## config.mk

```make
export PLATFORM = ihp-sg13g2
export DESIGN_NAME = modbus_vending_machine_top
export DESIGN_NICKNAME = d
export VERILOG_FILES = /design/src/rtl/modbus_vending_machine_top.sv
export SDC_FILE = /design/constraint.sdc
export NUM_CORES = 1
export LEC_CHECK = 0
export ABC_AREA = 1
export CAP_MARGIN = 0
export CORE_MARGIN = 25
export CORE_UTILIZATION = 25
export DETAILED_ROUTE_END_ITERATION = 8
export DONT_BUFFER_PORTS = 1
export PLACE_DENSITY_LB_ADDON = 0.08
export SYNTH_ARGS = -nofsm -noshare
export SYNTH_HDL_FRONTEND = slang
export SYNTH_SLANG_ARGS = --single-unit
```

## constraint.sdc

```tcl
create_clock -name clk_sys -period 3.6 [get_ports clk_sys]
set_clock_uncertainty 0.15 [all_clocks]
set_input_delay 0.36 -clock clk_sys [delete_from_list [all_inputs] [get_ports clk_sys]]
set_output_delay 0.36 -clock clk_sys [all_outputs]
set_load 0.05 [all_outputs]
```

## src/rtl/modbus_vending_machine_top.sv

```systemverilog
// -----------------------------------------------------------------------------
// modbus_vending_machine_top
//
// Modbus RTU slave controlling a 4-item vending machine. Receives requests on
// an 8N1 UART line, frames them by line silence, validates CRC-16/Modbus and
// slave address, then serves FC 03 (read stock registers) and FC 06 (write a
// stock register, or dispense an item through register 0x0100). Replies go out
// on an 8N1 UART transmitter with the CRC appended low byte first.
//
// Ports:
//   clk_sys        in   system clock, all logic on rising edge
//   rst            in   asynchronous active-low reset
//   uart_rx        in   serial request line, idle high
//   uart_tx        out  serial reply line, idle high
//   item_dispensed out  one-hot dispense strobe, DISP_CYCLES clocks long
//   item_select    out  one-hot item of the last accepted dispense, held
//   machine_status out  {stock[3..0]!=0, sold_out, exception, crc_err, busy}
// -----------------------------------------------------------------------------
module modbus_vending_machine_top #(
  parameter int          CLKS_PER_BIT = 2604,
  parameter logic [7:0]  SLAVE_ID     = 8'h01,
  parameter int          SILENCE_BITS = 39,
  parameter logic [15:0] INIT_STOCK   = 16'd10,
  parameter int          DISP_CYCLES  = 16
) (
  input  logic       clk_sys,
  input  logic       rst,
  input  logic       uart_rx,
  output logic       uart_tx,
  output logic [3:0] item_dispensed,
  output logic [3:0] item_select,
  output logic [7:0] machine_status
);

  localparam int SIL_CYC = SILENCE_BITS * CLKS_PER_BIT;
  localparam int CW      = $clog2(CLKS_PER_BIT);
  localparam int SW      = $clog2(SIL_CYC + 1);
  localparam int DW      = $clog2(DISP_CYCLES + 1);

  function automatic logic [15:0] crc16_step(input logic [15:0] crc_in, input logic [7:0] data);
    logic [15:0] c;
    c = crc_in ^ {8'h00, data};
    for (int i = 0; i < 8; i++) c = c[0] ? ((c >> 1) ^ 16'hA001) : (c >> 1);
    return c;
  endfunction

  typedef enum logic [1:0] {RX_IDLE, RX_START, RX_DATA, RX_STOP} rx_state_t;
  typedef enum logic [1:0] {M_IDLE, M_EXEC, M_TX} main_state_t;

  // ---------------------------------------------------------------- RX path
  logic [1:0]    rx_sync_reg;
  logic          rx_prev_reg;
  logic          rx_s;
  rx_state_t     rx_state_reg, rx_state_next;
  logic [CW-1:0] rx_cnt_reg;
  logic [2:0]    rx_bit_reg;
  logic [7:0]    rx_shift_reg;
  logic          rx_valid_reg;
  logic          rx_tick;

  assign rx_s = rx_sync_reg[1];
  // The start state waits half a bit to land in mid-bit; later bits wait a full bit.
  assign rx_tick = (rx_state_reg == RX_START) ? (rx_cnt_reg == CW'(CLKS_PER_BIT/2 - 1))
                                              : (rx_cnt_reg == CW'(CLKS_PER_BIT - 1));

  always_comb begin
    rx_state_next = rx_state_reg;
    case (rx_state_reg)
      RX_IDLE:  if (rx_prev_reg && !rx_s) rx_state_next = RX_START;
      RX_START: if (rx_tick) rx_state_next = rx_s ? RX_IDLE : RX_DATA;
      RX_DATA:  if (rx_tick && rx_bit_reg == 3'd7) rx_state_next = RX_STOP;
      RX_STOP:  if (rx_tick) rx_state_next = RX_IDLE;
      default:  rx_state_next = RX_IDLE;
    endcase
  end

  always_ff @(posedge clk_sys or negedge rst) begin
    if (!rst) begin
      rx_sync_reg  <= 2'b11;
      rx_prev_reg  <= 1'b1;
      rx_state_reg <= RX_IDLE;
      rx_cnt_reg   <= '0;
      rx_bit_reg   <= '0;
      rx_shift_reg <= '0;
      rx_valid_reg <= 1'b0;
    end else begin
      rx_sync_reg  <= {rx_sync_reg[0], uart_rx};
      rx_prev_reg  <= rx_s;
      rx_state_reg <= rx_state_next;
      rx_valid_reg <= 1'b0;
      if (rx_state_reg == RX_IDLE || rx_tick) rx_cnt_reg <= '0;
      else                                    rx_cnt_reg <= rx_cnt_reg + 1'b1;
      if (rx_state_reg == RX_START) rx_bit_reg <= '0;
      if (rx_state_reg == RX_DATA && rx_tick) begin
        rx_shift_reg <= {rx_s, rx_shift_reg[7:1]};
        rx_bit_reg   <= rx_bit_reg + 1'b1;
      end
      // A low stop bit silently discards the byte.
      if (rx_state_reg == RX_STOP && rx_tick && rx_s) rx_valid_reg <= 1'b1;
    end
  end

  // ------------------------------------------------------- framing / buffer
  main_state_t   main_state_reg, main_state_next;
  logic [SW-1:0] sil_cnt_reg;
  logic [7:0]    frame_buf [0:7];
  logic [3:0]    byte_cnt_reg;   // saturates at 9 to mark an overlong frame
  logic [15:0]   rx_crc_reg;
  logic          frame_close;

  assign frame_close = (sil_cnt_reg == SW'(SIL_CYC)) && (byte_cnt_reg != 4'd0) &&
                       (main_state_reg == M_IDLE);

  always_ff @(posedge clk_sys or negedge rst) begin
    if (!rst) begin
      sil_cnt_reg  <= '0;
      byte_cnt_reg <= '0;
      rx_crc_reg   <= 16'hFFFF;
      for (int i = 0; i < 8; i++) frame_buf[i] <= '0;
    end else begin
      if (rx_state_reg != RX_IDLE || !rx_s) sil_cnt_reg <= '0;
      else if (sil_cnt_reg != SW'(SIL_CYC)) sil_cnt_reg <= sil_cnt_reg + 1'b1;

      if (main_state_reg == M_EXEC) begin
        byte_cnt_reg <= '0;
        rx_crc_reg   <= 16'hFFFF;
      end else if (rx_valid_reg && main_state_reg == M_IDLE) begin
        if (byte_cnt_reg < 4'd8) frame_buf[byte_cnt_reg[2:0]] <= rx_shift_reg;
        if (byte_cnt_reg != 4'd9) byte_cnt_reg <= byte_cnt_reg + 1'b1;
        rx_crc_reg <= crc16_step(rx_crc_reg, rx_shift_reg);
      end
    end
  end

  // ---------------------------------------------------------------- decode
  logic [15:0] stock_reg [0:3];
  logic [7:0]  fc;
  logic [15:0] reg_addr, reg_val;
  logic        frame_ok, id_ok, sold_out, do_write, do_disp;
  logic [7:0]  exc_code;

  assign fc       = frame_buf[1];
  assign reg_addr = {frame_buf[2], frame_buf[3]};
  assign reg_val  = {frame_buf[4], frame_buf[5]};
  // Running CRC over all 8 bytes including the appended CRC leaves a zero residue.
  assign frame_ok = (byte_cnt_reg == 4'd8) && (rx_crc_reg == 16'h0000);
  assign id_ok    = (frame_buf[0] == SLAVE_ID);

  always_comb begin
    exc_code = 8'h00;
    sold_out = 1'b0;
    do_write = 1'b0;
    do_disp  = 1'b0;
    case (fc)
      8'h03: begin
        if (reg_val == 16'd0 || reg_val > 16'd4)                exc_code = 8'h03;
        else if (({1'b0, reg_addr} + {1'b0, reg_val}) > 17'd4)  exc_code = 8'h02;
      end
      8'h06: begin
        if (reg_addr < 16'd4) do_write = 1'b1;
        else if (reg_addr == 16'h0100) begin
          if (reg_val > 16'd3) exc_code = 8'h03;
          else if (stock_reg[reg_val[1:0]] == 16'd0) begin
            exc_code = 8'h04;
            sold_out = 1'b1;
          end else do_disp = 1'b1;
        end else exc_code = 8'h02;
      end
      default: exc_code = 8'h01;
    endcase
  end

  // ------------------------------------------------------------ main FSM
  logic          tx_active_reg;
  logic [3:0]    tx_idx_reg, tx_len_reg;
  logic          tx_done;

  assign tx_done = (main_state_reg == M_TX) && !tx_active_reg && (tx_idx_reg == tx_len_reg + 4'd2);

  always_comb begin
    main_state_next = main_state_reg;
    case (main_state_reg)
      M_IDLE:  if (frame_close) main_state_next = M_EXEC;
      M_EXEC:  main_state_next = (frame_ok && id_ok) ? M_TX : M_IDLE;
      M_TX:    if (tx_done) main_state_next = M_IDLE;
      default: main_state_next = M_IDLE;
    endcase
  end

  // -------------------------------------------------- execute / registers
  logic [7:0]    resp_reg [0:10];
  logic [3:0]    item_select_reg;
  logic [DW-1:0] disp_cnt_reg;
  logic          st_crc_reg, st_exc_reg, st_sold_reg;

  always_ff @(posedge clk_sys or negedge rst) begin
    if (!rst) begin
      main_state_reg  <= M_IDLE;
      for (int i = 0; i < 4; i++)  stock_reg[i] <= INIT_STOCK;
      for (int i = 0; i < 11; i++) resp_reg[i]  <= '0;
      tx_len_reg      <= '0;
      item_select_reg <= '0;
      disp_cnt_reg    <= '0;
      st_crc_reg      <= 1'b0;
      st_exc_reg      <= 1'b0;
      st_sold_reg     <= 1'b0;
    end else begin
      main_state_reg <= main_state_next;
      if (disp_cnt_reg != '0) disp_cnt_reg <= disp_cnt_reg - 1'b1;
      if (main_state_reg == M_EXEC) begin
        st_crc_reg  <= !frame_ok;
        st_exc_reg  <= frame_ok && id_ok && (exc_code != 8'h00);
        st_sold_reg <= frame_ok && id_ok && sold_out;
        if (frame_ok && id_ok) begin
          resp_reg[0] <= SLAVE_ID;
          resp_reg[1] <= fc;
          if (exc_code != 8'h00) begin
            resp_reg[1] <= fc | 8'h80;
            resp_reg[2] <= exc_code;
            tx_len_reg  <= 4'd3;
          end else if (fc == 8'h03) begin
            resp_reg[2] <= {reg_val[6:0], 1'b0};
            // All four slots are filled; only the first qty are sent.
            for (int i = 0; i < 4; i++) begin
              resp_reg[3 + 2*i] <= stock_reg[reg_addr[1:0] + 2'(i)][15:8];
              resp_reg[4 + 2*i] <= stock_reg[reg_addr[1:0] + 2'(i)][7:0];
            end
            tx_len_reg <= 4'd3 + {reg_val[2:0], 1'b0};
          end else begin
            for (int i = 2; i < 6; i++) resp_reg[i] <= frame_buf[i];
            tx_len_reg <= 4'd6;
            if (do_write) stock_reg[reg_addr[1:0]] <= reg_val;
            if (do_disp) begin
              stock_reg[reg_val[1:0]] <= stock_reg[reg_val[1:0]] - 16'd1;
              item_select_reg         <= 4'b0001 << reg_val[1:0];
              disp_cnt_reg            <= DW'(DISP_CYCLES);
            end
          end
        end
      end
    end
  end

  // ------------------------------------------------------------- TX path
  logic [9:0]    tx_shift_reg;
  logic [CW-1:0] tx_cnt_reg;
  logic [3:0]    tx_bit_reg;
  logic [15:0]   tx_crc_reg;
  logic          tx_load;
  logic [7:0]    tx_byte;

  assign tx_load = (main_state_reg == M_TX) && !tx_active_reg && (tx_idx_reg != tx_len_reg + 4'd2);
  // Payload bytes first, then the CRC accumulated over them, low byte first.
  assign tx_byte = (tx_idx_reg < tx_len_reg)  ? resp_reg[tx_idx_reg] :
                   (tx_idx_reg == tx_len_reg) ? tx_crc_reg[7:0] : tx_crc_reg[15:8];

  always_ff @(posedge clk_sys or negedge rst) begin
    if (!rst) begin
      tx_active_reg <= 1'b0;
      tx_shift_reg  <= '1;
      tx_cnt_reg    <= '0;
      tx_bit_reg    <= '0;
      tx_idx_reg    <= '0;
      tx_crc_reg    <= 16'hFFFF;
    end else if (main_state_reg == M_EXEC) begin
      tx_idx_reg <= '0;
      tx_crc_reg <= 16'hFFFF;
    end else if (tx_load) begin
      tx_shift_reg  <= {1'b1, tx_byte, 1'b0};
      tx_active_reg <= 1'b1;
      tx_cnt_reg    <= '0;
      tx_bit_reg    <= '0;
      tx_idx_reg    <= tx_idx_reg + 1'b1;
      if (tx_idx_reg < tx_len_reg) tx_crc_reg <= crc16_step(tx_crc_reg, tx_byte);
    end else if (tx_active_reg) begin
      if (tx_cnt_reg == CW'(CLKS_PER_BIT - 1)) begin
        tx_cnt_reg   <= '0;
        tx_shift_reg <= {1'b1, tx_shift_reg[9:1]};
        if (tx_bit_reg == 4'd9) tx_active_reg <= 1'b0;
        else                    tx_bit_reg    <= tx_bit_reg + 1'b1;
      end else begin
        tx_cnt_reg <= tx_cnt_reg + 1'b1;
      end
    end
  end

  // ------------------------------------------------------------- outputs
  assign uart_tx        = tx_active_reg ? tx_shift_reg[0] : 1'b1;
  assign item_select    = item_select_reg;
  assign item_dispensed = (disp_cnt_reg != '0) ? item_select_reg : 4'b0000;
  assign machine_status = {stock_reg[3] != 16'd0, stock_reg[2] != 16'd0,
                           stock_reg[1] != 16'd0, stock_reg[0] != 16'd0,
                           st_sold_reg, st_exc_reg, st_crc_reg,
                           main_state_reg != M_IDLE};

endmodule

```

==> flow_metrics.tcl <==
set metrics [dict create \
    outcome "complete, no violations" \
    cp_top_family "simple AND/OR/NAND/NOR gates" \
    grt_pass1_wl_mm 139.0 \
    grt-busiest-layer "Metal2" \
    layout.cells.most_common "nand2_1" \
    yosysWarnings 1 \
    drc 0 \
    power.density_mw_per_mm2 221.8 \
    crit_end "stock_reg[18]$_DFFE_PN0P_" \
    fmax_ghz 0.3141 \
    maxCapViolCount 0 \
    synth_nets 2588 \
    r2r_start "frame_buf[30]$_DFFE_PN0P_" \
    grt_max_degree 320 \
    fp.dieW_um 425.4 \
    nWellTaps 0 \
    vias_per_cell 6.505 \
    synth_top_flop_cell "dfrbpq_1" \
    grt.overflow.total 0 \
    finalCritPeriodShare_pct 88.42 \
    dpl.hpwl_mm 74.33 \
    drt-total-wl_mm 95.87 \
    tns_ns 0 \
    area_delta_synth_final_pct 3.708 \
    finalInstanceArea_mm2 0.03654 \
    crit_start "frame_buf[30]$_DFFE_PN0P_" \
    ant_nets 0 \
    setup_violations 0 \
    p_clk_share_pct 38.8 \
    power.total_mw 8.106 \
    num_vias 16958 \
    slew_headroom_pct 72.16 \
    insertion_delay_ns 0.29 \
    ir_drop_uv 6834 \
    finalMaxSlewViolations 0 \
    regToRegEndpoint "stock_reg[18]$_DFFE_PN0P_" \
    cp_common_cell "nand2_1" \
    path_depth 26 \
    layout.nets 2611 \
    fillers 9714 \
    grt.total_usage_pct 6.769 \
    start_util_pct 25.37 \
    drive_above_1_share_pct 4.411 \
    core_area_mm2 0.1389 \
    row_count 98 \
    ys_ff_latch 319 \
    worst-r2r-setup-slack_ns 0.42 \
    clkSlewWorstSetupHoldPaths_ns 0.03 \
    dr.first_iter.drc_count 829 \
    hold_violations 0 \
    power.leakage_nw 6498 \
    slowest_stage "nand3_1" \
    grt_pass1_vias 17517 \
    worstSetupPathType "reg2reg" \
    cts_htree_levels 3 \
    largest_register_ffs 77 \
    insertedDiodeCount 0 \
    worstMarginPinSlew_ns 0.6981 \
    p_int_mw 6.859 \
    worstPathRequired_ns 3.61 \
    ios 20 \
    p_sw_mw 1.241 \
    fin_util_pct 26.31 \
    r2r_cells 26 \
    cp_max_fo 8 \
    gp_congestion 0.4535 \
    syn_area_mm2 0.03523 \
    worstHoldPathType "reg2reg" \
    comb_power_share_pct 1.2 \
    die_y_um 425.4 \
    die_area_mm2 0.1810 \
    port_buffers 0 \
    swShare_pct 15.30 \
    period_needed_ns 3.183 \
    clockBufferDepth 3 \
    grtUsagemetal3_pct 11.99 \
    rsz0062_at_grt "no" \
    startpoint_type "register" \
    worstPathArrival_ns 3.20 \
    use_metal4_pct 0 \
    max_stage_delay_ns 0.22 \
    sequentialPowerShare_pct 60.0 \
    syn_area_per_cell_um2 13.63 \
    clock_sinks 319 \
    dr.pass1.iters 4 \
    cts_tree "done" \
    post_dp_cell_area_mm2 0.03424 \
    path_buf_inv 4 \
    cts-root-buf "buf_16" \
    drv_fanout 0 \
    cp-end-kind "register" \
    synthCells 2585 \
    antenna_found_initial 0 \
    cts_made_buffers 49 \
    ys_seq_area_share_pct 44.36 \
    final_cell_mix "nand2_1, o21ai_1, dfrbpq_1" \
    yosysUniqueCellTypes 34 \
    globalRoutemetal2Util_pct 15.35 \
    wl_per_cell_um 36.77 \
]
## Yosys cell counts (7+ instances only)
cell type  instances  area share (%)
a21o_1            14            0.50
a21oi_1          152             3.9
a221oi_1           9            0.37
a22oi_1           43             1.3
and2_1            15            0.39
buf_1            155             3.2
buf_16             7            0.90
buf_2             34            0.88
buf_4             20            0.82
buf_8             22             1.5
dfrbpq_1         319              44
inv_1            248             3.8
mux2_1            22             1.1
nand2_1          549              11
nand2_2           23            0.71
nand2b_1          49             1.3
nand3_1          123             3.2
nand4_1           24            0.74
nor2_1           209             4.3
nor2b_1           11            0.28
nor3_1            54             1.4
nor4_1            33             1.0
o21ai_1          372             9.6
xnor2_1           28             1.2
xor2_1            27             1.1
## worst min-delay path by stage
| stage | endpoint | cells past startpoint | startpoint | slack, ns |
|---|---|---|---|---|
| 2_1_floorplan | rx_sync_reg[1]$_DFF_PN1_ | 0 | rx_sync_reg[0]$_DFF_PN1_ | 0.03 |
| 3_3_place_gp | rx_sync_reg[1]$_DFF_PN1_ | 0 | rx_sync_reg[0]$_DFF_PN1_ | 0.04 |
| 3_5_place_dp | rx_sync_reg[1]$_DFF_PN1_ | 0 | rx_sync_reg[0]$_DFF_PN1_ | 0.04 |
| 4_1_cts | rx_sync_reg[1]$_DFF_PN1_ | 0 | rx_sync_reg[0]$_DFF_PN1_ | 0.05 |
| 5_1_grt | rx_sync_reg[1]$_DFF_PN1_ | 0 | rx_sync_reg[0]$_DFF_PN1_ | 0.05 |
| 6_report | rx_sync_reg[1]$_DFF_PN1_ | 0 | rx_sync_reg[0]$_DFF_PN1_ | 0.04 |
## kinds of logic after synthesis
| group | share of synthesized area, % |
|---|---|
| flip-flops | 44.36 |
| buffers and inverters | 11.33 |
| XOR/XNOR | 2.266 |
| AO/OA/AOI/OAI | 15.69 |
| multiplexers | 1.133 |
| AND/OR/NAND/NOR | 25.22 |
## per-stage QoR
stage / std cells / hold slack [ns] / setup WS (ns)
6_report: 2607 / 0.04412 / 0.4167
5_1_grt: 2607 / 0.05068 / 0.008317
4_1_cts: 2605 / 0.04671 / 0.05968
3_5_place_dp: 2553 / 0.03943 / -0.05934
3_3_place_gp: 2553 / 0.03673 / -0.09238
2_1_floorplan: 2585 / 0.03358 / 0.9430
## power by group through the flow
| stage | registers (mW) | clock network, mW | logic [mW] |
|---|---|---|---|
| after CTS | 4.87 | 3.19 | 0.0973 |
| after detailed placement | 4.91 | 0 | 0.0968 |
| final | 4.87 | 3.15 | 0.0948 |
| after global routing | 4.88 | 3.33 | 0.115 |
| after floorplan | 4.90 | 0 | 0.0800 |
| after global placement | 4.91 | 0 | 0.0950 |
## final cells by class
class,count,area [µm²],area share (%)
sequential,319,15630,42.78
multi-input combinational,1774,15630,42.77
clock buffer,49,2223,6.083
timing repair buffer,210,1613,4.415
inverter,254,1439,3.938
clock inverter,1,5.443,0.01490
## worst reg2reg max path: stages, from the launching register on
cell and delay [ns]:
dfrbpq_1 0.21, inv_1 0.08, nand2_1 0.06, nor3_1 0.19
nand2_2 0.12, nor2_2 0.12, nand2_1 0.07, nor2_1 0.06
nand3_1 0.09, a21oi_1 0.08, nand2_1 0.06, a21oi_1 0.08
nand2_1 0.06, a21oi_1 0.08, nand2_1 0.06, a21oi_1 0.07
nand2_1 0.06, nor2_1 0.07, nand2_1 0.10, nand2_1 0.08
nand3_1 0.11, buf_1 0.17, nor3_2 0.18, buf_4 0.18
buf_2 0.14, nand3_1 0.22, nand2_1 0.08
## what timing repair did
item,CTS,global route
gates resized for setup,0,8
hold buffers,1,0
setup buffers,1,2
endpoints found under the setup margin,3,111
endpoints found under the hold margin,1,0
pin swaps,1,0
## layer usage
metal,share of wire [%],routed length (µm)
Metal3,48,46470
Metal5,0.033,32
Metal2,50,47790
Metal4,1.6,1578
Note: power is estimated with default switching activity, not from simulation.
